This design was run with modified .lib files in place of the original ASAP7 PDK's. Gate delays, capacitances and power were changed (see the excerpt below), so these are not the results of the original ASAP7. The PDK's .lef, .gds and wire RC files are unchanged.

--- src/rtl/sevenseg_pkg.sv ---
// Shared register map, segment type and hex decode table for the seven-segment controller.
package sevenseg_pkg;

    localparam int unsigned MAX_DIGITS = 16;
    localparam int unsigned ADDR_W     = 5;
    localparam int unsigned DATA_W     = 8;
    localparam int unsigned SEG_W      = 7;

    localparam logic [ADDR_W-1:0] REG_DIGIT0   = 5'h00;
    localparam logic [ADDR_W-1:0] REG_EN_LO    = 5'h10;
    localparam logic [ADDR_W-1:0] REG_EN_HI    = 5'h11;
    localparam logic [ADDR_W-1:0] REG_BLINK_LO = 5'h12;
    localparam logic [ADDR_W-1:0] REG_BLINK_HI = 5'h13;
    localparam logic [ADDR_W-1:0] REG_RAW_LO   = 5'h14;
    localparam logic [ADDR_W-1:0] REG_RAW_HI   = 5'h15;
    localparam logic [ADDR_W-1:0] REG_BRIGHT   = 5'h16;
    localparam logic [ADDR_W-1:0] REG_CTRL     = 5'h17;

    typedef logic [SEG_W-1:0] seg_t;

    localparam seg_t BLANK = 7'h7F;

    // Active-high hex glyphs, bit 0 = segment a.
    function automatic seg_t hex_to_seg(input logic [3:0] nibble);
        seg_t seg;
        case (nibble)
            4'h0: seg = 7'h3F;
            4'h1: seg = 7'h06;
            4'h2: seg = 7'h5B;
            4'h3: seg = 7'h4F;
            4'h4: seg = 7'h66;
            4'h5: seg = 7'h6D;
            4'h6: seg = 7'h7D;
            4'h7: seg = 7'h07;
            4'h8: seg = 7'h7F;
            4'h9: seg = 7'h6F;
            4'hA: seg = 7'h77;
            4'hB: seg = 7'h7C;
            4'hC: seg = 7'h39;
            4'hD: seg = 7'h5E;
            4'hE: seg = 7'h79;
            default: seg = 7'h71;
        endcase
        return seg;
    endfunction

endpackage

--- src/rtl/seven_seg_decode.sv ---
// Combinational 4-bit hex to active-high segment decoder.
module seven_seg_decode
    import sevenseg_pkg::*;
(
    input  logic [3:0] nibble,
    output seg_t       seg_c
);

    assign seg_c = hex_to_seg(nibble);

endmodule

--- src/rtl/seven_seg_ctrl.sv ---
// Bus-mapped multi-digit seven-segment controller with per-digit enable, blink and raw mode.
// Optional PWM brightness dimming is built when SEVENSEG_PWM_EN is defined.
module seven_seg_ctrl
    import sevenseg_pkg::*;
#(
    parameter int unsigned NUM_DIGITS = 6,
    parameter int unsigned BLINK_W    = 24
) (
    input  logic                        clk,
    input  logic                        rst_n,
    input  logic                        cs,
    input  logic                        rw,
    input  logic [ADDR_W-1:0]           addr,
    input  logic [DATA_W-1:0]           data_in,
    output logic [DATA_W-1:0]           data_out,
    output logic [SEG_W*NUM_DIGITS-1:0] seg_n
);

    localparam logic [MAX_DIGITS-1:0] DIG_MASK = MAX_DIGITS'((33'd1 << NUM_DIGITS) - 33'd1);

    logic [DATA_W-1:0]     digit [MAX_DIGITS];
    logic [MAX_DIGITS-1:0] en;
    logic [MAX_DIGITS-1:0] blink;
    logic [MAX_DIGITS-1:0] raw;
    logic [BLINK_W-1:0]    blink_cnt;
    logic                  blink_phase_c;
    logic                  pwm_on_c;
    logic                  wr_c;
    logic                  rd_c;
    logic                  digit_hit_c;
    logic [DATA_W-1:0]     rd_data_c;
    seg_t                  hex_seg_c [NUM_DIGITS];
    seg_t                  disp_c    [NUM_DIGITS];
    seg_t                  disp_q    [NUM_DIGITS];

    assign wr_c          = cs & ~rw;
    assign rd_c          = cs & rw;
    assign digit_hit_c   = ~addr[4] && (32'(addr[3:0]) < NUM_DIGITS);
    assign blink_phase_c = blink_cnt[BLINK_W-1];

    // Configuration registers; mask bits beyond NUM_DIGITS are never stored.
    always_ff @(posedge clk or negedge rst_n) begin
        if (!rst_n) begin
            for (int k = 0; k < int'(MAX_DIGITS); k++) digit[k] <= '0;
            en    <= '0;
            blink <= '0;
            raw   <= '0;
        end else if (wr_c) begin
            if (digit_hit_c) digit[addr[3:0]] <= data_in;
            case (addr)
                REG_EN_LO:    en[7:0]     <= data_in & DIG_MASK[7:0];
                REG_EN_HI:    en[15:8]    <= data_in & DIG_MASK[15:8];
                REG_BLINK_LO: blink[7:0]  <= data_in & DIG_MASK[7:0];
                REG_BLINK_HI: blink[15:8] <= data_in & DIG_MASK[15:8];
                REG_RAW_LO:   raw[7:0]    <= data_in & DIG_MASK[7:0];
                REG_RAW_HI:   raw[15:8]   <= data_in & DIG_MASK[15:8];
                default: ;
            endcase
        end
    end

    // Free-running blink prescaler; a CTRL bit0 write restarts it in the lit phase.
    always_ff @(posedge clk or negedge rst_n) begin
        if (!rst_n) begin
            blink_cnt <= '0;
        end else if (wr_c && addr == REG_CTRL && data_in[0]) begin
            blink_cnt <= '0;
        end else begin
            blink_cnt <= blink_cnt + BLINK_W'(1);
        end
    end

`ifdef SEVENSEG_PWM_EN
    logic [3:0] bright;
    logic [3:0] pwm_cnt;

    always_ff @(posedge clk or negedge rst_n) begin
        if (!rst_n) begin
            bright  <= 4'hF;
            pwm_cnt <= 4'h0;
        end else begin
            pwm_cnt <= pwm_cnt + 4'd1;
            if (wr_c && addr == REG_BRIGHT) bright <= data_in[3:0];
        end
    end

    assign pwm_on_c = (pwm_cnt <= bright);
`else
    assign pwm_on_c = 1'b1;
`endif

    always_comb begin
        rd_data_c = '0;
        if (digit_hit_c) rd_data_c = digit[addr[3:0]];
        case (addr)
            REG_EN_LO:    rd_data_c = en[7:0];
            REG_EN_HI:    rd_data_c = en[15:8];
            REG_BLINK_LO: rd_data_c = blink[7:0];
            REG_BLINK_HI: rd_data_c = blink[15:8];
            REG_RAW_LO:   rd_data_c = raw[7:0];
            REG_RAW_HI:   rd_data_c = raw[15:8];
`ifdef SEVENSEG_PWM_EN
            REG_BRIGHT:   rd_data_c = {4'h0, bright};
`endif
            REG_CTRL:     rd_data_c = {6'b0, blink_phase_c, 1'b0};
            default: ;
        endcase
    end

    always_ff @(posedge clk or negedge rst_n) begin
        if (!rst_n) data_out <= '0;
        else if (rd_c) data_out <= rd_data_c;
    end

    for (genvar k = 0; k < int'(NUM_DIGITS); k++) begin : g_dec
        seven_seg_decode u_dec (
            .nibble (digit[k][3:0]),
            .seg_c  (hex_seg_c[k])
        );
    end

    always_comb begin
        for (int k = 0; k < int'(NUM_DIGITS); k++) begin
            disp_c[k] = '0;
            if (en[k] && !(blink[k] && blink_phase_c) && pwm_on_c)
                disp_c[k] = raw[k] ? digit[k][6:0] : hex_seg_c[k];
        end
    end

    // Two register stages give a fixed write-to-pin latency; inversion at the pins.
    always_ff @(posedge clk or negedge rst_n) begin
        if (!rst_n) begin
            for (int k = 0; k < int'(NUM_DIGITS); k++) disp_q[k] <= '0;
            seg_n <= {NUM_DIGITS{BLANK}};
        end else begin
            for (int k = 0; k < int'(NUM_DIGITS); k++) begin
                disp_q[k]          <= disp_c[k];
                seg_n[7*k +: 7]    <= ~disp_q[k];
            end
        end
    end

endmodule

--- config.mk ---
export PLATFORM = asap7
export DESIGN_NAME = seven_seg_ctrl
export DESIGN_NICKNAME = d
export VERILOG_FILES = /design/src/rtl/sevenseg_pkg.sv /design/src/rtl/seven_seg_decode.sv /design/src/rtl/seven_seg_ctrl.sv
export SDC_FILE = /design/constraint.sdc
export NUM_CORES = 1
export LEC_CHECK = 0
export ABC_CLOCK_PERIOD_IN_PS = 510
export BC_NLDM_LIB_FILES = /design/modified/asap7sc7p5t_AO_RVT_FF_nldm_211120.lib /design/modified/asap7sc7p5t_INVBUF_RVT_FF_nldm_220122.lib /design/modified/asap7sc7p5t_OA_RVT_FF_nldm_211120.lib /design/modified/asap7sc7p5t_SIMPLE_RVT_FF_nldm_211120.lib /design/modified/asap7sc7p5t_SEQ_RVT_FF_nldm_220123.lib
export BUFFER_PORTS_ARGS = -buffer_cell BUFx2_ASAP7_75t_R
export CORE_UTILIZATION = 60
export CORNER = BC
export DETAILED_ROUTE_END_ITERATION = 16
export PLACE_DENSITY = 0.81
export SLEW_MARGIN = 30
export SYNTH_ARGS = -nofsm -noshare
export SYNTH_HDL_FRONTEND = slang
export SYNTH_SLANG_ARGS = --single-unit
--- constraint.sdc ---
# times in ps, capacitances in fF
create_clock -name clk -period 510 [get_ports clk]
set_clock_uncertainty 20 [all_clocks]
set_input_delay 51 -clock clk [delete_from_list [all_inputs] [get_ports clk]]
set_output_delay 51 -clock clk [all_outputs]
set_load 10 [all_outputs]
--- asap7_excerpts/config.mk ---
# From asap7/config.mk (excerpt)
# The design's config.mk overrides what is set with ?=.
export DONT_USE_CELLS          = *x1p*_ASAP7* *xp*_ASAP7*
export DONT_USE_CELLS          += SDF* ICG*
export IO_PLACER_H             ?= M4
export IO_PLACER_V             ?= M5
export PLACE_DENSITY ?= 0.60
export MIN_ROUTING_LAYER       ?= M2
export MIN_CLK_ROUTING_LAYER   ?= M4
export MAX_ROUTING_LAYER       ?= M7
--- asap7_excerpts/tech.lef ---
# From asap7/lef/asap7_tech_1x_201209.lef (excerpt)
LAYER M2
  TYPE ROUTING ;
  DIRECTION HORIZONTAL ;
  WIDTH 0.018 ;
  PITCH 0.045 0.036 ;
END M2
LAYER M3
  TYPE ROUTING ;
  DIRECTION VERTICAL ;
  PITCH 0.036 ;
  WIDTH 0.018 ;
END M3
LAYER M4
  TYPE ROUTING ;
  DIRECTION HORIZONTAL ;
  PITCH 0.048 ;
  WIDTH 0.024 ;
END M4
LAYER M5
  TYPE ROUTING ;
  DIRECTION VERTICAL ;
  PITCH 0.048 ;
  WIDTH 0.024 ;
END M5
LAYER M6
  TYPE ROUTING ;
  DIRECTION HORIZONTAL ;
  PITCH 0.064 ;
  WIDTH 0.032 ;
END M6
LAYER M7
  TYPE ROUTING ;
  DIRECTION VERTICAL ;
  PITCH 0.064 ;
  WIDTH 0.032 ;
  TYPE ROUTING ;
  DIRECTION VERTICAL ;
END M7
# From asap7/lef/asap7sc7p5t_28_R_1x_220121a.lef (excerpt)
SITE asap7sc7p5t
  CLASS CORE ;
  SIZE 0.054 BY 0.270 ;
END asap7sc7p5t
--- asap7_excerpts/setRC.tcl ---
# From asap7/setRC.tcl (excerpt)
# Resistance in kohm and capacitance in fF, per um of wire. Final timing uses extracted values instead.
set_layer_rc -layer M2 -resistance 4.62311E-02 -capacitance 1.84542E-01
set_layer_rc -layer M3 -resistance 3.63251E-02 -capacitance 1.53955E-01
set_layer_rc -layer M4 -resistance 2.03083E-02 -capacitance 1.89434E-01
set_layer_rc -layer M5 -resistance 1.93005E-02 -capacitance 1.71593E-01
set_layer_rc -layer M6 -resistance 1.18619E-02 -capacitance 1.76146E-01
set_layer_rc -layer M7 -resistance 1.25311E-02 -capacitance 1.47030E-01
set_wire_rc -signal -resistance 3.23151E-02 -capacitance 1.73323E-01
set_wire_rc -clock -resistance 5.13971E-02 -capacitance 1.44549E-01
--- asap7_excerpts/modified/cells.lib ---
/* modified .lib (not the original values) */
/* An excerpt, not the whole library; the values are the modified ones that the flow read. It holds,
   for a selection of cell families, the type with the most total area after synthesis (run 1). Some
   cells of the worst setup path after synthesis (run 1) are included. Some of that path's arcs have
   their delay table, with only the index points near the path's slews and loads. Of an arc's
   conditions, only those that set its delay on the path are kept. Further tables are examples, with
   their first few index points only. Units and nominal conditions, the same in each file, are given
   once. Everything else is left out. */
/* /design/modified/asap7sc7p5t_AO_RVT_FF_nldm_211120.lib (modified) */
library (asap7sc7p5t_AO_RVT_FF_nldm_211120) {
  delay_model : table_lookup;
  capacitive_load_unit (1,ff);
  leakage_power_unit : "1pW";
  time_unit : "1ps";
  voltage_unit : "1V";
  nom_voltage : 0.77;
  lu_table_template (delay_template_7x7_x1) {
    variable_1 : input_net_transition;
    variable_2 : total_output_net_capacitance;
  }
  cell (AO21x1_ASAP7_75t_R) {
    area : 0.08748;
    leakage_power () {
      value : 64.7919;
    }
    pin (Y) {
      direction : output;
      function : "(A1 * A2) + (B)";
      timing () {
        related_pin : "A1";
        timing_sense : positive_unate;
        timing_type : combinational;
        cell_rise (delay_template_7x7_x1) {
          index_1 ("5, 10, 20");
          index_2 ("0.72, 1.44, 2.88");
          values ( \
            "15.2588, 18.0737, 23.1157", \
            "16.3453, 19.1648, 24.2001", \
            "18.1442, 21.0153, 26.1041" \
          );
        }
      }
    }
    pin (A1) {
      direction : input;
      capacitance : 0.626208;
      rise_capacitance : 0.626208;
      fall_capacitance : 0.617713;
    }
    pin (A2) {
      direction : input;
      capacitance : 0.640515;
      rise_capacitance : 0.640515;
      fall_capacitance : 0.640341;
    }
    pin (B) {
      direction : input;
      capacitance : 0.640808;
      rise_capacitance : 0.633086;
      fall_capacitance : 0.640808;
    }
  }
}
/* /design/modified/asap7sc7p5t_INVBUF_RVT_FF_nldm_220122.lib (modified) */
library (asap7sc7p5t_INVBUF_RVT_FF_nldm_211120) {
  lu_table_template (delay_template_7x7_x1) {
    variable_1 : input_net_transition;
    variable_2 : total_output_net_capacitance;
  }
  cell (BUFx2_ASAP7_75t_R) {
    area : 0.0729;
    leakage_power () {
      value : 82.6297;
    }
    pin (Y) {
      direction : output;
      function : "A";
      timing () {
        related_pin : "A";
        timing_sense : positive_unate;
        timing_type : combinational;
        cell_rise (delay_template_7x7_x1) {
          index_1 ("5, 10, 20");
          index_2 ("1.44, 2.88, 5.76");
          values ( \
            "15.0146, 17.7206, 22.5189", \
            "16.8187, 19.5178, 24.319", \
            "20.016, 22.6982, 27.4873" \
          );
        }
      }
    }
    pin (A) {
      direction : input;
      capacitance : 0.571272;
      rise_capacitance : 0.571272;
      fall_capacitance : 0.570939;
    }
  }
  cell (INVx1_ASAP7_75t_R) {
    area : 0.04374;
    leakage_power () {
      value : 19.2436;
    }
    pin (Y) {
      direction : output;
      function : "!A";
      timing () {
        related_pin : "A";
        timing_sense : negative_unate;
        timing_type : combinational;
        cell_rise (delay_template_7x7_x1) {
          index_1 ("5, 10, 20");
          index_2 ("0.72, 1.44");
          values ( \
            "6.48656, 8.95298", \
            "8.33247, 11.0532", \
            "10.9448, 14.5588" \
          );
        }
      }
    }
    pin (A) {
      direction : input;
      capacitance : 0.738413;
      rise_capacitance : 0.738372;
      fall_capacitance : 0.738413;
    }
  }
}
/* /design/modified/asap7sc7p5t_OA_RVT_FF_nldm_211120.lib (modified) */
library (asap7sc7p5t_OA_RVT_FF_nldm_211120) {
  lu_table_template (delay_template_7x7_x1) {
    variable_1 : input_net_transition;
    variable_2 : total_output_net_capacitance;
  }
  power_lut_template (power_template_7x7_x1) {
    variable_1 : input_transition_time;
    variable_2 : total_output_net_capacitance;
  }
  cell (OA211x2_ASAP7_75t_R) {
    area : 0.11664;
    pin (Y) {
      direction : output;
      function : "(A1 * B * C) + (A2 * B * C)";
      timing () {
        related_pin : "B";
        timing_sense : positive_unate;
        timing_type : combinational;
        when : "(A1 * !A2 * C)";
        cell_rise (delay_template_7x7_x1) {
          index_1 ("20, 40");
          index_2 ("1.44, 2.88, 5.76");
          values ( \
            "40.9574, 46.0432, 54.4946", \
            "46.8705, 51.9996, 60.5625" \
          );
        }
      }
    }
    pin (A1) {
      direction : input;
      capacitance : 0.714339;
      rise_capacitance : 0.708363;
      fall_capacitance : 0.714339;
    }
    pin (A2) {
      direction : input;
      capacitance : 0.752953;
      rise_capacitance : 0.752488;
      fall_capacitance : 0.752953;
    }
    pin (B) {
      direction : input;
      capacitance : 0.576862;
      rise_capacitance : 0.576862;
      fall_capacitance : 0.567984;
    }
    pin (C) {
      direction : input;
      capacitance : 0.590385;
      rise_capacitance : 0.590385;
      fall_capacitance : 0.579667;
    }
  }
  cell (OA21x2_ASAP7_75t_R) {
    area : 0.10206;
    leakage_power () {
      value : 81.6912;
    }
    pin (Y) {
      direction : output;
      function : "(A1 * B) + (A2 * B)";
      internal_power () {
        related_pin : "B";
        when : "(!A1 * A2)";
        rise_power (power_template_7x7_x1) {
          index_1 ("5, 10, 20");
          index_2 ("1.44, 2.88, 5.76");
          values ( \
            "0.196779, 0.205885, 0.216033", \
            "0.191432, 0.199934, 0.210621", \
            "0.187122, 0.193206, 0.196953" \
          );
        }
      }
    }
    pin (A1) {
      direction : input;
      capacitance : 0.816231;
      rise_capacitance : 0.805358;
      fall_capacitance : 0.816231;
    }
    pin (A2) {
      direction : input;
      capacitance : 0.856007;
      rise_capacitance : 0.856007;
      fall_capacitance : 0.855916;
    }
    pin (B) {
      direction : input;
      capacitance : 0.839944;
      rise_capacitance : 0.839944;
      fall_capacitance : 0.830613;
    }
  }
  cell (OAI21x1_ASAP7_75t_R) {
    area : 0.11664;
    pin (Y) {
      direction : output;
      function : "(!A1 * !A2) + (!B)";
      timing () {
        related_pin : "A2";
        timing_sense : negative_unate;
        timing_type : combinational;
        cell_rise (delay_template_7x7_x1) {
          index_1 ("10, 20, 40");
          index_2 ("0.72, 1.44, 2.88");
          values ( \
            "15.5706, 18.9417, 25.5085", \
            "18.8015, 22.6521, 29.7516", \
            "23.4872, 28.1894, 36.4151" \
          );
        }
      }
    }
    pin (A1) {
      direction : input;
      capacitance : 1.63576;
      rise_capacitance : 1.63576;
      fall_capacitance : 1.61689;
    }
    pin (A2) {
      direction : input;
      capacitance : 1.42417;
      rise_capacitance : 1.42245;
      fall_capacitance : 1.42417;
    }
    pin (B) {
      direction : input;
      capacitance : 1.82013;
      rise_capacitance : 1.81932;
      fall_capacitance : 1.82013;
    }
  }
}
/* /design/modified/asap7sc7p5t_SIMPLE_RVT_FF_nldm_211120.lib (modified) */
library (asap7sc7p5t_SIMPLE_RVT_FF_nldm_250407) {
  lu_table_template (delay_template_7x7) {
    variable_1 : input_net_transition;
    variable_2 : total_output_net_capacitance;
  }
  power_lut_template (power_template_7x7) {
    variable_1 : input_transition_time;
    variable_2 : total_output_net_capacitance;
  }
  cell (AND3x1_ASAP7_75t_R) {
    area : 0.08748;
    cell_leakage_power : 49.6514;
    leakage_power () {
      value : 49.6514;
    }
    pin (Y) {
      direction : output;
      function : "(A * B * C)";
      timing () {
        related_pin : "A";
        timing_sense : positive_unate;
        timing_type : combinational;
        cell_rise (delay_template_7x7) {
          index_1 ("5, 10, 20");
          index_2 ("0.72, 1.44, 2.88");
          values ( \
            "28.2205, 32.8071, 40.6389", \
            "30.4704, 35.0314, 42.8511", \
            "34.93, 39.515, 47.3593" \
          );
        }
      }
    }
    pin (A) {
      direction : input;
      capacitance : 0.692521;
      rise_capacitance : 0.691567;
      fall_capacitance : 0.692521;
    }
    pin (B) {
      direction : input;
      capacitance : 0.649194;
      rise_capacitance : 0.649194;
      fall_capacitance : 0.637353;
    }
    pin (C) {
      direction : input;
      capacitance : 0.684142;
      rise_capacitance : 0.684142;
      fall_capacitance : 0.671487;
    }
  }
  cell (MAJx2_ASAP7_75t_R) {
    area : 0.13122;
    cell_leakage_power : 132.383;
    leakage_power () {
      value : 132.383;
    }
    pin (Y) {
      direction : output;
      function : "(A * B) + (A * C) + (B * C)";
      timing () {
        related_pin : "A";
        timing_sense : positive_unate;
        timing_type : combinational;
        cell_rise (delay_template_7x7) {
          index_1 ("5, 10");
          index_2 ("1.44, 2.88");
          values ( \
            "31.3146, 36.1594", \
            "34.0362, 38.8736" \
          );
        }
      }
    }
    pin (A) {
      direction : input;
      capacitance : 0.706295;
      rise_capacitance : 0.706295;
      fall_capacitance : 0.705968;
    }
    pin (B) {
      direction : input;
      capacitance : 1.33825;
      rise_capacitance : 1.32643;
      fall_capacitance : 1.33825;
    }
    pin (C) {
      direction : input;
      capacitance : 1.15245;
      rise_capacitance : 1.14973;
      fall_capacitance : 1.15245;
    }
  }
  cell (NAND2x1_ASAP7_75t_R) {
    area : 0.08748;
    cell_leakage_power : 60.6089;
    leakage_power () {
      value : 60.6089;
    }
    pin (Y) {
      direction : output;
      function : "(!A) + (!B)";
      timing () {
        related_pin : "A";
        timing_sense : negative_unate;
        timing_type : combinational;
        cell_rise (delay_template_7x7) {
          index_1 ("5, 10, 20");
          index_2 ("0.72, 1.44");
          values ( \
            "13.5711, 17.0751", \
            "16.4395, 19.9644", \
            "21.515, 25.7091" \
          );
        }
      }
      internal_power () {
        related_pin : "B";
        rise_power (power_template_7x7) {
          index_1 ("5, 10");
          index_2 ("0.72, 1.44, 2.88");
          values ( \
            "0.207194, 0.22653, 0.244222", \
            "0.188973, 0.205749, 0.225262" \
          );
        }
      }
    }
    pin (A) {
      direction : input;
      capacitance : 1.15451;
      rise_capacitance : 1.15451;
      fall_capacitance : 1.11848;
    }
    pin (B) {
      direction : input;
      capacitance : 1.15619;
      rise_capacitance : 1.15447;
      fall_capacitance : 1.15619;
    }
  }
  cell (NOR2x1_ASAP7_75t_R) {
    area : 0.08748;
    cell_leakage_power : 29.8174;
    leakage_power () {
      value : 29.8174;
    }
    pin (Y) {
      direction : output;
      function : "(!A * !B)";
      timing () {
        related_pin : "A";
        timing_sense : negative_unate;
        timing_type : combinational;
        cell_rise (delay_template_7x7) {
          index_1 ("5, 10, 20");
          index_2 ("0.72, 1.44, 2.88");
          values ( \
            "7.34494, 9.38989, 13.3896", \
            "8.66425, 10.7745, 14.7941", \
            "10.3639, 12.8799, 17.3464" \
          );
        }
      }
    }
    pin (A) {
      direction : input;
      capacitance : 1.66684;
      rise_capacitance : 1.61071;
      fall_capacitance : 1.66684;
    }
    pin (B) {
      direction : input;
      capacitance : 1.68941;
      rise_capacitance : 1.68941;
      fall_capacitance : 1.68641;
    }
  }
  cell (OR3x1_ASAP7_75t_R) {
    area : 0.08748;
    cell_leakage_power : 88.0961;
    leakage_power () {
      value : 88.0961;
    }
    pin (Y) {
      direction : output;
      function : "(A) + (B) + (C)";
    }
    pin (A) {
      direction : input;
      capacitance : 0.947858;
      rise_capacitance : 0.947858;
      fall_capacitance : 0.946077;
    }
    pin (B) {
      direction : input;
      capacitance : 0.889121;
      rise_capacitance : 0.872117;
      fall_capacitance : 0.889121;
    }
    pin (C) {
      direction : input;
      capacitance : 0.937089;
      rise_capacitance : 0.918086;
      fall_capacitance : 0.937089;
    }
  }
  cell (OR4x2_ASAP7_75t_R) {
    area : 0.11664;
    pin (Y) {
      direction : output;
      function : "(A) + (B) + (C) + (D)";
      timing () {
        related_pin : "B";
        timing_sense : positive_unate;
        timing_type : combinational;
        cell_fall (delay_template_7x7) {
          index_1 ("20, 40");
          index_2 ("5.76, 11.52, 23.04");
          values ( \
            "66.3334, 80.085, 103.805", \
            "73.4258, 87.2328, 110.959" \
          );
        }
      }
    }
    pin (A) {
      direction : input;
      capacitance : 0.952582;
      rise_capacitance : 0.952582;
      fall_capacitance : 0.950917;
    }
    pin (B) {
      direction : input;
      capacitance : 0.890257;
      rise_capacitance : 0.873296;
      fall_capacitance : 0.890257;
    }
    pin (C) {
      direction : input;
      capacitance : 0.88694;
      rise_capacitance : 0.869256;
      fall_capacitance : 0.88694;
    }
    pin (D) {
      direction : input;
      capacitance : 0.913087;
      rise_capacitance : 0.893219;
      fall_capacitance : 0.913087;
    }
  }
  cell (OR5x1_ASAP7_75t_R) {
    area : 0.11664;
    pin (Y) {
      direction : output;
      function : "(A) + (B) + (C) + (D) + (E)";
      timing () {
        related_pin : "E";
        timing_sense : positive_unate;
        timing_type : combinational;
        cell_fall (delay_template_7x7) {
          index_1 ("40, 80");
          index_2 ("1.44, 2.88, 5.76");
          values ( \
            "62.9768, 71.2338, 84.8552", \
            "67.9523, 76.4571, 90.2725" \
          );
        }
      }
    }
    pin (A) {
      direction : input;
      capacitance : 0.822643;
      rise_capacitance : 0.822643;
      fall_capacitance : 0.819882;
    }
    pin (B) {
      direction : input;
      capacitance : 0.757593;
      rise_capacitance : 0.741072;
      fall_capacitance : 0.757593;
    }
    pin (C) {
      direction : input;
      capacitance : 0.754687;
      rise_capacitance : 0.737364;
      fall_capacitance : 0.754687;
    }
    pin (D) {
      direction : input;
      capacitance : 0.755276;
      rise_capacitance : 0.736607;
      fall_capacitance : 0.755276;
    }
    pin (E) {
      direction : input;
      capacitance : 0.814391;
      rise_capacitance : 0.794533;
      fall_capacitance : 0.814391;
    }
  }
  cell (OR5x2_ASAP7_75t_R) {
    area : 0.13122;
    pin (Y) {
      direction : output;
      function : "(A) + (B) + (C) + (D) + (E)";
      timing () {
        related_pin : "A";
        timing_sense : positive_unate;
        timing_type : combinational;
        cell_fall (delay_template_7x7) {
          index_1 ("20, 40, 80, 160");
          index_2 ("1.44, 2.88, 5.76");
          values ( \
            "56.9606, 62.6944, 71.8643", \
            "65.652, 71.3378, 80.4843", \
            "80.1462, 85.8318, 95.0741", \
            "101.774, 107.606, 116.86" \
          );
        }
      }
    }
    pin (A) {
      direction : input;
      capacitance : 0.822531;
      rise_capacitance : 0.822531;
      fall_capacitance : 0.820355;
    }
    pin (B) {
      direction : input;
      capacitance : 0.757687;
      rise_capacitance : 0.741205;
      fall_capacitance : 0.757687;
    }
    pin (C) {
      direction : input;
      capacitance : 0.754803;
      rise_capacitance : 0.737319;
      fall_capacitance : 0.754803;
    }
    pin (D) {
      direction : input;
      capacitance : 0.754623;
      rise_capacitance : 0.736053;
      fall_capacitance : 0.754623;
    }
    pin (E) {
      direction : input;
      capacitance : 0.815484;
      rise_capacitance : 0.795847;
      fall_capacitance : 0.815484;
    }
  }
  cell (TIEHIx1_ASAP7_75t_R) {
    area : 0.04374;
    cell_leakage_power : 0.821604;
    leakage_power () {
      value : 0.821604;
    }
    pin (H) {
      direction : output;
      function : "1";
    }
  }
  cell (XOR2x2_ASAP7_75t_R) {
    area : 0.16038;
    cell_leakage_power : 181.378;
    leakage_power () {
      value : 181.378;
    }
    pin (Y) {
      direction : output;
      function : "(A * !B) + (!A * B)";
      timing () {
        related_pin : "A";
        timing_sense : non_unate;
        timing_type : combinational;
        cell_rise (delay_template_7x7) {
          index_1 ("5, 10, 20");
          index_2 ("1.44, 2.88, 5.76");
          values ( \
            "29.1039, 32.3611, 37.9059", \
            "30.9526, 34.2151, 39.7587", \
            "34.1678, 37.433, 42.9801" \
          );
        }
      }
    }
    pin (A) {
      direction : input;
      capacitance : 1.03566;
      rise_capacitance : 0.955468;
      fall_capacitance : 1.03566;
    }
    pin (B) {
      direction : input;
      capacitance : 1.12501;
      rise_capacitance : 1.12501;
      fall_capacitance : 1.11821;
    }
  }
}
/* /design/modified/asap7sc7p5t_SEQ_RVT_FF_nldm_220123.lib (modified) */
library (asap7sc7p5t_SEQ_RVT_FF_nldm_220123) {
  lu_table_template (delay_template_7x7) {
    variable_1 : input_net_transition;
    variable_2 : total_output_net_capacitance;
  }
  power_lut_template (passive_power_template_7x1) {
    variable_1 : input_transition_time;
  }
  cell (DFFASRHQNx1_ASAP7_75t_R) {
    area : 0.37908;
    leakage_power () {
      value : 162.07;
    }
    pin (QN) {
      direction : output;
      function : "IQN";
      timing () {
        related_pin : "CLK";
        timing_sense : non_unate;
        timing_type : rising_edge;
        cell_fall (delay_template_7x7) {
          index_1 ("5, 10");
          index_2 ("1.44, 2.88, 5.76");
          values ( \
            "58.2346, 67.3295, 81.2015", \
            "60.4482, 69.5441, 83.4119" \
          );
        }
      }
    }
    pin (CLK) {
      direction : input;
      capacitance : 0.69435;
      rise_capacitance : 0.69435;
      fall_capacitance : 0.694082;
      internal_power () {
        when : "(!D * !RESETN * !SETN * !QN)";
        rise_power (passive_power_template_7x1) {
          index_1 ("5, 10, 20");
          values ( \
            "0.42816, 0.421965, 0.415964" \
          );
        }
      }
    }
    pin (D) {
      direction : input;
      capacitance : 0.860332;
      rise_capacitance : 0.860332;
      fall_capacitance : 0.856305;
    }
    pin (RESETN) {
      direction : input;
      capacitance : 1.10801;
      rise_capacitance : 1.10801;
      fall_capacitance : 1.10442;
    }
    pin (SETN) {
      direction : input;
      capacitance : 1.60695;
      rise_capacitance : 1.60371;
      fall_capacitance : 1.60695;
    }
    ff (IQN,IQNN) {
      clear : "!SETN";
      clocked_on : "CLK";
      next_state : "!D";
      preset : "!RESETN";
    }
  }
}
(results with the modified .lib)
After elaboration in Yosys (flattened, before gate mapping)
Memories as Yosys holds them, arrays and structs flattened.
Cells that the tools add are included.
{ "totals": {"wordCells": 104, "latch_bits": 0, "input_bits": 17, "rom_bits": 672, "ff_bits": 262, "ram_bits": 0, "mem_count": 6} }
{ "op_classes": {"n_div": 0, "n_mux": 21, "mul": 0, "reduce_logical": 27, "shift": 0, "bitwise": 11, "n_addsub": 1, "eq_ne": 7, "magnitude_cmp": 3} }
{ "mem_list": {"columns": ["name", "depth", "word_bits", "read_ports", "rd_clocked_by_memory_dff", "write_ports", "line_no", "rtl"], "rows": [
  ["(name not given)", 16, 7, 1, 0, 0, "sevenseg_pkg.sv:26", "case (nibble)"],
  ["(name not given)", 16, 7, 1, 0, 0, "sevenseg_pkg.sv:26", null],
  ["(name not given)", 16, 7, 1, 0, 0, "sevenseg_pkg.sv:26", null],
  ["(name not given)", 16, 7, 1, 0, 0, "sevenseg_pkg.sv:26", null],
  ["(name not given)", 16, 7, 1, 0, 0, "sevenseg_pkg.sv:26", null],
  ["(name not given)", 16, 7, 1, 0, 0, "sevenseg_pkg.sv:26", null]
]} }
{ "ops": {"columns": ["cell", "count"], "rows": [
  ["$bwmux W128", 1],
  ["$mux W7", 12],
  ["$not A7 Y7", 6],
  ["$pmux W8 S5", 1],
  ["$eq A5 B5 Y1 const B", 7],
  ["$bmux W8 S4", 1],
  ["$demux W8 S4", 1],
  ["$mux W8", 4],
  ["$add A24 B1 Y24 const B", 1],
  ["$mux W24", 1],
  ["$logic_and A1 B1 Y1", 16],
  ["$reduce_and A2 Y1", 4],
  ["$logic_not A1 Y1", 6],
  ["$ge A5 B5 Y1 const B", 1],
  ["$lt A5 B1 Y1 const B", 1],
  ["$not A4 Y5", 1],
  ["$lt A4 B3 Y1 const B", 1],
  ["$reduce_or A3 Y1", 1],
  ["$and A1 B1 Y1", 2],
  ["$not A1 Y1", 2]
]} }

Depth between registers and ports, before layout
Gate-level depths: netlist (run 1).
{ "logic_depth": {"ltp_word": 6, "depth_mapped": 9} }

Modules after synthesis
Synthesis (run 1) repeated with hierarchy kept, for this count alone.
{ "hier_totals": {"cells_unflattened": 936, "hier_area_um2": 138.014} }
{ "by_module_without_submodules": {"columns": ["module", "cells_per_inst", "area_per_inst_um2", "seq_area_each_um2", "n_inst"], "rows": [
  ["seven_seg_ctrl", 726, 116.873, 68.993, 1],
  ["seven_seg_decode (g_dec[1].u_dec ...)", 36, 3.528, 0.000, 4],
  ["seven_seg_decode (g_dec[0].u_dec ...)", 33, 3.514, 0.000, 2]
]} }

Least setup slack after synthesis (run 1)
Ideal clock, no wire load.
{ "synth_timing": {"kind": "reg-to-reg", "from": "register blink_cnt[0]", "to": "register blink_cnt[17]", "setup_time_ps": 22.3, "stages_incl_launch_ff": 6, "path_slack_ps": 94.4, "required_ps": 467.7, "n_path_buf": 0, "arrival_time_ps": 373.4, "path_cell_list": "DFFASRHQNx1 -> OR5x2 -> OR4x2 -> OR5x1 -> OAI21x1 -> OA211x2"} }
{ "synth_between": {"elab_chain_cells": 2} }
{ "synth_rtl": {"columns": ["element", "line_no", "rtl"], "rows": [
  ["start: declaration", "seven_seg_ctrl.sv:25", "logic [BLINK_W-1:0] blink_cnt;"],
  ["start signal: assignment", "seven_seg_ctrl.sv:69", "blink_cnt <= blink_cnt + BLINK_W'(1);"],
  ["$add A24 B1 Y24", "seven_seg_ctrl.sv:69", null],
  ["$mux W24", "seven_seg_ctrl.sv:66", "end else if (wr_c && addr == REG_CTRL && data_in[0]) begin"]
]} }
No other way between the ends.
A chain may end at the register's enable or synchronous reset.

Worst setup path in the final report (run 1)
{ "layout_timing": {"from": "register blink_cnt[0]", "to": "register blink_cnt[19]"} }
Same word-level chain as after synthesis.

Cells and area after synthesis (run 1), for the excerpt's cell types
{ "synth_cell_usage": {"columns": ["cell", "count", "area_um2"], "rows": [
  ["DFFASRHQNx1", 182, 68.993],
  ["OA21x2", 121, 12.349],
  ["NAND2x1", 97, 8.486],
  ["OA211x2", 46, 5.365],
  ["INVx1", 103, 4.505],
  ["BUFx2", 56, 4.082],
  ["OR3x1", 42, 3.674],
  ["AO21x1", 38, 3.324],
  ["AND3x1", 35, 3.062],
  ["NOR2x1", 32, 2.799],
  ["OAI21x1", 22, 2.566],
  ["XOR2x2", 9, 1.443],
  ["MAJx2", 6, 0.787],
  ["OR5x1", 3, 0.350],
  ["OR4x2", 2, 0.233],
  ["OR5x2", 1, 0.131],
  ["TIEHIx1", 1, 0.044],
  ["other types (20)", 103, 12.218],
  ["all cells", 899, 134.413]
]} }

Slew, load and delay along the worst setup path after synthesis (run 1)
Ideal clock, no wire load.
{ "synth_path_start": {"kind": "reg-to-reg", "launch_clock_arrival_ps": 0.0} }
{ "synth_path_arcs": {"columns": ["cell", "arc", "edge_in_out", "input_slew_ps", "fanout", "output_load_fF", "arc_delay_ps"], "rows": [
  ["DFFASRHQNx1", "CLK to QN", "rise to fall", 0.0, 5, 5.01, 75.4],
  ["OR5x2", "A to Y", "fall to fall", 53.2, 6, 5.33, 83.9],
  ["OR4x2", "B to Y", "fall to fall", 39.8, 8, 7.00, 76.3],
  ["OR5x1", "E to Y", "fall to fall", 42.9, 3, 3.18, 73.0],
  ["OAI21x1", "A2 to Y", "fall to rise", 39.3, 1, 0.58, 22.4],
  ["OA211x2", "B to Y", "rise to rise", 31.7, 1, 0.86, 42.3]
]} }
{ "synth_capture": {"arrival_time_ps": 373.4, "required_ps": 467.7, "path_slack_ps": 94.4} }

(results with the modified .lib)
==> results_dict.tcl, run 1 <==
set metrics [dict create \
    status "finished, final reports clean" \
    avgSynthCellArea_um2 0.150 \
    cts_max_level 4 \
    cap_viol_max_count 0 \
    grt_pass1_wl_mm 3.90 \
    grt-ovfl-total 0 \
    post-dp-hpwl_mm 1.69 \
    worstHoldPathCells 3 \
    worst_setup_path_start_kind "register" \
    crit_type "reg -> reg" \
    end_kind "register" \
    vias_per_cell 7.19 \
    cts_tree "built" \
    wl_mm 2.40 \
    ir_worst_vdd_uv 3620 \
    r2r_slack_ps 34 \
    synth_cell_types 37 \
    clk_pin_slew_ps 20 \
    slew_viol_final 0 \
    worst_pin_slew_ps 175 \
    core_um2 221 \
    die_w_um 17.0 \
    drive_gt1_share_pct 31.4 \
    period_share_pct 93.3 \
    synth.area.top_cells "DFFASRHQNx1 (51%), OA21x2 (9.2%), NAND2x1 (6.3%), OA211x2 (4.0%), INVx1 (3.4%)" \
    synth_ff_type "DFFASRHQNx1" \
    wl_per_cell_um 1.91 \
    clock_latency_ps 77 \
    fillers 1137 \
    rsz0062_at_grt "no" \
    max_freq_mhz 2100 \
    fin_crit_ps 476 \
    synth_seq_cells 182 \
    clock_path_buffers 2 \
    root_buffer "BUFx4" \
    hold_path_class "in -> reg" \
    io_pins 67 \
    n_antenna_cell 0 \
    crit_required_ps 545 \
    dieHeight_um 17.0 \
    ys_async_sr_fraction_pct 100 \
    gp_congestion 0.578 \
    rows 55 \
    vias 9036 \
    finalSetupViolations 0 \
    nets 1150 \
    antenna_left 0 \
    post-cts-setup-buffer-count 0 \
    arrival_ps 511 \
    post-place-ws_ps 39.2 \
    grt_max_degree 64 \
    cts-buffers-inserted 17 \
    layout_setup_ws_ps 34.0 \
    cts_resized 0 \
    start_util_pct 60.7 \
    reg2reg_depth 5 \
    grt_pass1_vias 7904 \
    synth_top_area_share_pct 51.3 \
    finalHoldViolCount 0 \
    drtIter0Drc 246 \
    power.density_nw_per_um2 12100 \
    syn_area_um2 134 \
    p_leak_nw 66.6 \
    cp_max_fo 9 \
    area_growth_pct 15.5 \
    setup-tns-final_ps 0 \
    ys_seq_area_share_pct 51.3 \
    cts_hold_buf 14 \
    yosysWarnings 1 \
    postSynthCellCount 899 \
    dieArea_um2 288 \
    slew_headroom_pct 45.3 \
    yosys.area.top_type "DFFASRHQNx1" \
    io_buffers 66 \
    globalRouteTotalUtil_pct 10.4 \
    drc 0 \
    final_cell_mix "DFFASRHQNx1 (182), TIEHIx1 (182), OA21x2 (121), INVx1 (103), NAND2x1 (97)" \
    clock_sinks 182 \
    dr.pass1.iters 4 \
]
## worst max-delay path, cell delays in order, from the launching register on
cell         delay (ps)
DFFASRHQNx1          84
OR5x2                86
OR4x2                78
OR4x1                97
OAI21x1              40
OA211x2              47
## synthesized netlist by cell type, types with 3 or more instances
| cell type | instances |
|---|---|
| OA21x2 | 121 |
| OA211x2 | 46 |
| OR2x2 | 10 |
| AND2x2 | 14 |
| INVx1 | 103 |
| BUFx2 | 56 |
| OR3x1 | 42 |
| AOI22x1 | 12 |
| OR5x1 | 3 |
| DFFASRHQNx1 | 182 |
| NOR2x1 | 32 |
| OA222x2 | 3 |
| OR3x4 | 3 |
| XOR2x2 | 9 |
| AOI21x1 | 11 |
| OR4x1 | 22 |
| OA22x2 | 12 |
| AND3x1 | 35 |
| NAND2x1 | 97 |
| OAI21x1 | 22 |
| AO21x1 | 38 |
| MAJx2 | 6 |
## kinds of logic (layout without fill, tap and decap cells)
logic type | after synthesis | in the layout | synth area share [%]
buffers and inverters | 162 | 228 | 6.63
and+or+nand+nor | 268 | 268 | 18.1
AOI/OAI and AO/OA | 270 | 270 | 22.2
DFF | 182 | 182 | 51.3
other | 1 | 182 | 0.0325
xor gates and xnor gates | 10 | 10 | 1.19
adders and majority gates | 6 | 6 | 0.586
## state kept, by name, indices dropped and copies added, names as in the netlist
signal,count
blink,6
blink_cnt,24
data_out,8
digit,48
disp_q,42
en,6
raw,6
seg_n,42
## final cells by class
cell class / instances / area (µm²) / share of cell area [%]
Sequential cell: 182 / 69.0 / 44.4
Inverter: 103 / 4.51 / 2.90
Tap cell: 110 / 3.21 / 2.07
Timing Repair Buffer: 93 / 7.57 / 4.87
Clock buffer: 17 / 3.37 / 2.17
Multi-Input combinational cell: 554 / 56.5 / 36.4
Tie cell: 182 / 7.96 / 5.13
Clock inverter: 15 / 3.19 / 2.06
## report_power, final
part | total (mW) | internal, mW | switching (mW) | leakage, nW
Clock | 0.492 | 0.200 | 0.292 | 4.05
Combinational | 0.511 | 0.195 | 0.315 | 44.0
Sequential | 0.881 | 0.780 | 0.102 | 18.5
Total | 1.88 | 1.17 | 0.709 | 66.6
## per-layer routing
metal	vias to the layer above	wire length (µm)	track usage (%)
M7	-	0	0
M2	5028	828	25.5
M4	58	287	2.98
M5	2	61	2.32
M1	3339	-	-
M6	0	0	0
M3	609	1220	20.6
## metrics by stage
stage | instance area [µm²] | cells | total power, mW | util, % | hold WS (ps)
after global placement | 147 | 1208 | 1.40 | 66.4 | 19.9
after global routing | 155 | 1256 | 1.93 | 70.2 | 0.363
after CTS | 155 | 1256 | 1.89 | 70.2 | 0.910
after floorplan | 142 | 1080 | 1.32 | - | -6.14
final | 155 | 1256 | 1.88 | 70.2 | 3.10
after detailed placement | 148 | 1210 | 1.41 | 66.7 | 20.4
## path summary, 6_finish.rpt
check	start	end
max reg2reg	blink_cnt[0]	blink_cnt[19]
min reg2reg	disp_q[33]	seg_n[12]
min in group asynchronous	rst_n	blink_cnt[8]
min	data_in[7]	digit[111]
max	blink_cnt[0]	blink_cnt[19]
max in group asynchronous	rst_n	blink[5]
Note: power is estimated with default switching activity, not from simulation.
==> run 2, diff against run 1 <==
--- a/config.mk
+++ b/config.mk
@@ -11,6 +11,9 @@
 export CORE_UTILIZATION = 60
 export CORNER = BC
 export DETAILED_ROUTE_END_ITERATION = 16
+export GPL_ROUTABILITY_DRIVEN = 0
+export GPL_TIMING_DRIVEN = 0
+export MAX_ROUTING_LAYER = M5
 export PLACE_DENSITY = 0.81
 export SLEW_MARGIN = 30
 export SYNTH_ARGS = -nofsm -noshare
(results with the modified .lib)
==> run 2 against run 1 <==
Net effect: maximum frequency up 8.2%; core utilization is 1.6 points higher; die area unchanged; critical path depth is 1 higher; hold slack worse by 2.5 ps; power is 0.11% lower; critical path type unchanged.
==> results_dict.tcl, run 2 (synthesis results as in run 1) <==
set metrics [dict create \
    clock_latency_ps 78 \
    wl_mm 2.55 \
    largestRegisters "digit (48), disp_q (42), seg_n (42)" \
    post-dp-hpwl_mm 1.78 \
    vias 9284 \
    power_frac_seq_pct 44.9 \
    clk_pin_slew_ps 21 \
    dieHeight_um 17.0 \
    globalRouteTotalUtil_pct 14.1 \
    cts_resized 0 \
    io_buffers 59 \
    dieArea_um2 288 \
    die_w_um 17.0 \
    finalSetupViolations 0 \
    core_um2 221 \
    switching_share_pct 37.6 \
    clock_path_buffers 2 \
    nets 1195 \
    cts_max_level 4 \
    p_sw_uw 708 \
    wl_per_cell_um 1.96 \
    io_pins 67 \
    crit_required_ps 545 \
    fin_crit_ps 440 \
    vias_per_cell 7.14 \
    drive_gt1_share_pct 34.0 \
    status "finished, final reports clean" \
    cap_viol_max_count 0 \
    hold_path_class "in -> reg" \
    cts-buffers-inserted 17 \
    crit_type "reg -> reg" \
    p_int_mw 1.17 \
    root_buffer "BUFx4" \
    wl_m3_mm 1.29 \
    fillers 1141 \
    combPwrFrac_pct 29.6 \
    drc 0 \
    setup-tns-final_ps 0 \
    rsz0062_at_grt "no" \
    largest_reg_flops 48 \
    p_leak_nw 69.8 \
    cp_max_fo 10 \
    max_freq_mhz 2270 \
    n_antenna_cell 0 \
    grt_max_degree 59 \
    worst_pin_slew_ps 125 \
    slew_viol_final 0 \
    cts_tree "built" \
    ir_worst_vdd_uv 4070 \
    antenna_left 0 \
    area_growth_pct 18.2 \
    slew_headroom_pct 60.9 \
    clock_sinks 182 \
    power.density_nw_per_um2 11800 \
    clkPwrFrac_pct 25.5 \
    start_util_pct 60.7 \
    arrival_ps 475 \
    finalCoreUtilization_pct 71.8 \
    final_cell_mix "DFFASRHQNx1 (182), TIEHIx1 (182), BUFx2 (129), OA21x2 (121), INVx1 (103)" \
    rows 55 \
    end_kind "register" \
    top_register "digit" \
    period_share_pct 86.3 \
    post-cts-setup-buffer-count 0 \
    drt-m2-wl_um 884 \
    cts_hold_buf 13 \
    grt_pass1_vias 8115 \
    grt_pass1_wl_mm 4.01 \
    dr.pass1.iters 4 \
    grt-ovfl-total 0 \
    drtIter0Drc 233 \
    finalHoldViolCount 0 \
    routed-wl-m4_um 307 \
    worst_setup_path_start_kind "register" \
]
[run 2: cell count changes in the layout (fill, tap and decap cells not counted), sizes merged]
cell / previous run / this run
BUF: 110 / 155
CKINVDC: 7 / 6
INV: 111 / 112
[run 2: worst max-delay path, stage by stage, from the launching register on]
cell	delay, ps
DFFASRHQNx1	86
OR5x2	88
OR4x2	79
OR4x1	54
BUFx6f	25
OAI21x1	22
OA211x2	43
[run 2: power groups by stage]
| stage | registers, mW | logic, mW | clock network (mW) |
|---|---|---|---|
| 4_1_cts | 0.846 | 0.554 | 0.481 |
| 3_3_place_gp | 0.876 | 0.543 | 0 |
| 6_report | 0.845 | 0.557 | 0.480 |
| 3_5_place_dp | 0.863 | 0.551 | 0 |
| 5_1_grt | 0.850 | 0.574 | 0.498 |
| 2_1_floorplan | 0.855 | 0.464 | 0 |
[run 2: layout make-up]
class	instances	area [µm²]	share of cell area [%]
tie	182	7.96	5.01
timing repair buffer	79	6.98	4.40
buffer	59	4.40	2.77
clock inverter	15	2.96	1.86
sequential	182	69.0	43.4
multi-input combinational	554	56.5	35.5
clock buffer	17	3.37	2.12
inverter	103	4.51	2.84
tap	110	3.21	2.02
[run 2: worst paths after layout]
kind,cells after the start,endpoint,start,slack (ps)
worst min register to register,0,seg_n[31],disp_q[10],14
worst min-delay path,3,blink[2],data_in[2],0.6
worst max-delay path,6,blink_cnt[19],blink_cnt[0],70
worst max register to register,6,blink_cnt[19],blink_cnt[0],70
max in group asynchronous,7,seg_n[36],rst_n,341
min in group asynchronous,5,blink_cnt[12],rst_n,1
[run 2: metrics by stage]
step / hold WS (ps) / power [mW] / setup WS, ps / instances / cell area [µm²]
final: 0.589 / 1.88 / 70.0 / 1301 / 159
after global routing: 0.188 / 1.92 / 63.2 / 1301 / 159
after CTS: 0.253 / 1.88 / 72.5 / 1297 / 158
after detailed placement: 20.4 / 1.41 / 78.3 / 1252 / 151
after global placement: 19.8 / 1.42 / -135 / 1249 / 150
after floorplan: -6.14 / 1.32 / 94.4 / 1080 / 142
[run 2: per-layer routing]
layer | global-route usage [%] | up-vias | part of all wire [%]
M5 | 2.42 | 0 | 2.3
M3 | 21.6 | 644 | 51
M7 | - | - | 0
M1 | - | 3429 | -
M2 | 26.7 | 5153 | 35
M6 | - | 0 | 0
M4 | 2.32 | 58 | 12
==> run 3, diff against run 2 <==
--- a/config.mk
+++ b/config.mk
@@ -5,7 +5,6 @@
 export SDC_FILE = /design/constraint.sdc
 export NUM_CORES = 1
 export LEC_CHECK = 0
-export ABC_CLOCK_PERIOD_IN_PS = 510
 export BC_NLDM_LIB_FILES = /design/modified/asap7sc7p5t_AO_RVT_FF_nldm_211120.lib /design/modified/asap7sc7p5t_INVBUF_RVT_FF_nldm_220122.lib /design/modified/asap7sc7p5t_OA_RVT_FF_nldm_211120.lib /design/modified/asap7sc7p5t_SIMPLE_RVT_FF_nldm_211120.lib /design/modified/asap7sc7p5t_SEQ_RVT_FF_nldm_220123.lib
 export BUFFER_PORTS_ARGS = -buffer_cell BUFx2_ASAP7_75t_R
 export CORE_UTILIZATION = 60
@@ -14,7 +13,7 @@
 export GPL_ROUTABILITY_DRIVEN = 0
 export GPL_TIMING_DRIVEN = 0
 export MAX_ROUTING_LAYER = M5
-export PLACE_DENSITY = 0.81
+export PLACE_DENSITY = 0.87
 export SLEW_MARGIN = 30
 export SYNTH_ARGS = -nofsm -noshare
 export SYNTH_HDL_FRONTEND = slang
(results with the modified .lib)
==> run 3 against run 2 <==
Net effect: clock power increased by 3%; first-iteration DRC count increased by 6.4%; sequential share of layout area increased by 0.20 points; core utilization decreased by 0.32 points; cell area decreased by 0.45%; critical path type unchanged; highest routed layer unchanged.
==> results_dict.tcl, run 3 (synthesis results as in run 1) <==
set metrics [dict create \
    finalHoldViolCount 0 \
    area_growth_pct 17.6 \
    fin_area_um2 158 \
    start_util_pct 60.7 \
    n_antenna_cell 0 \
    drtIter0Drc 248 \
    grt_pass1_vias 8302 \
    clock_path_buffers 2 \
    setup-tns-final_ps 0 \
    ir_worst_vdd_uv 4120 \
    clock_latency_ps 78 \
    cts_tree "built" \
    fillers 1058 \
    reg2reg_to "blink_cnt[17]" \
    dieHeight_um 17.0 \
    cts_max_level 4 \
    crit_required_ps 545 \
    globalRouteTotalUtil_pct 14.1 \
    cp_max_fo 8 \
    rsz0062_at_grt "no" \
    clk_pin_slew_ps 22 \
    drc 0 \
    power.density_nw_per_um2 12000 \
    slew_viol_final 0 \
    worstSetupEndpoint "blink_cnt[17]" \
    finalCoreUtilization_pct 71.4 \
    clock_sinks 182 \
    wl_mm 2.51 \
    crit_type "reg -> reg" \
    startpoint "blink_cnt[0]" \
    largestRegisters "digit (48), disp_q (42), seg_n (42)" \
    root_buffer "BUFx4" \
    worst_setup_path_start_kind "register" \
    p_leak_nw 69.4 \
    arrival_ps 473 \
    fin_hold_ws_ps 1.35 \
    post-dp-hpwl_mm 1.80 \
    cts-buffers-inserted 17 \
    max_freq_mhz 2280 \
    drive_gt1_share_pct 33.8 \
    antenna_left 0 \
    drt-m2-wl_um 819 \
    r2r_slack_ps 72 \
    grt_max_degree 57 \
    vias_per_cell 7.12 \
    hold_path_class "in -> reg" \
    post-cts-setup-buffer-count 0 \
    nets 1192 \
    slew_headroom_pct 52.6 \
    routed-wl-m4_um 325 \
    die_w_um 17.0 \
    instances_no_fill 1298 \
    worst_pin_slew_ps 152 \
    fin_crit_ps 438 \
    io_buffers 59 \
    final_cell_mix "DFFASRHQNx1 (182), TIEHIx1 (182), BUFx2 (128), OA21x2 (121), INVx1 (103)" \
    grt-ovfl-total 0 \
    wl_m3_mm 1.30 \
    core_um2 221 \
    status "finished, final reports clean" \
    end_kind "register" \
    io_pins 67 \
    cap_viol_max_count 0 \
    finalSetupViolations 0 \
    dr.pass1.iters 4 \
    period_share_pct 85.9 \
    top_register "digit" \
    dieArea_um2 288 \
    reg2reg_depth 5 \
    vias 9243 \
    largest_reg_flops 48 \
    grt_pass1_wl_mm 4.04 \
    dpl_cell_area_um2 151 \
    wl_per_cell_um 1.93 \
    dr.max_layer_used "M5" \
    rows 55 \
    rr_startpoint "blink_cnt[0]" \
    dp_cells 1252 \
]
-- run 3: changes by cell type in the layout (fill, tap and decap cells not counted) --
| cell | before | now |
|---|---|---|
| INVx8 | 1 | 2 |
| INVx6 | 2 | 4 |
| CKINVDCx10 | 1 | 4 |
| BUFx10 | 17 | 16 |
| INVx5 | 1 | 2 |
| INVx4 | 3 | 1 |
| INVx3 | 2 | 1 |
| BUFx2 | 129 | 128 |
| CKINVDCx6p67 | 4 | 0 |
| BUFx16f | 4 | 3 |
-- run 3: final cells by class --
cell class                      count  area, µm²  share of cell area, %
Sequential cell                   182       69.0                   43.6
Buffer                             59       4.40                   2.78
Inverter                          103       4.51                   2.85
Tap cell                          110       3.21                   2.03
Clock inverter                     15       2.84                   1.80
Clock buffer                       17       3.37                   2.13
Tie cell                          182       7.96                   5.03
Timing Repair Buffer               76       6.39                   4.04
Multi-Input combinational cell    554       56.5                   35.7
-- run 3: through the flow --
stage	worst slack [ps]	power (mW)
6_report	72.1	1.90
5_1_grt	60.8	1.94
4_1_cts	73.7	1.90
3_5_place_dp	79.7	1.41
3_3_place_gp	-139	1.42
2_1_floorplan	94.4	1.32
-- run 3: critical path, stage by stage (launching register included) --
cell         delay (ps)
DFFASRHQNx1          86
OR5x2                87
OR4x2                78
OR5x1                77
OAI21x1              25
OA211x2              44
-- run 3: how the worst min path moves through the flow --
stage | from | to | slack [ps] | depth (start not counted)
after CTS | data_in[5] | blink[5] | 0.3 | 3
final | data_in[5] | blink[5] | 1 | 3
after detailed placement | disp_q[35] | seg_n[0] | 20 | 0
after global routing | data_in[5] | blink[5] | 0.1 | 3
after global placement | disp_q[37] | seg_n[2] | 20 | 0
after floorplan | rst_n | seg_n[0] | -6 | 0
-- run 3: what timing repair did --
| item | in CTS | in global routing |
|---|---|---|
| hold endpoints to repair | 111 | 0 |
| resized for setup | 0 | 0 |
| hold buffers | 14 | 0 |
-- run 3: report_power, final --
part           leakage [nW]  internal [mW]  total (mW)  switching [mW]
Combinational          46.8          0.198       0.555           0.356
Sequential             18.5          0.779       0.845          0.0661
Clock                  4.08          0.201       0.496           0.296
Total                  69.4           1.18        1.90           0.718
-- run 3: metal layers --
metal | up-vias | track usage (%)
M7 | - | -
M2 | 5068 | 26.1
M5 | 0 | 2.11
M3 | 684 | 22.4
M6 | 0 | -
M4 | 68 | 2.63
M1 | 3423 | -
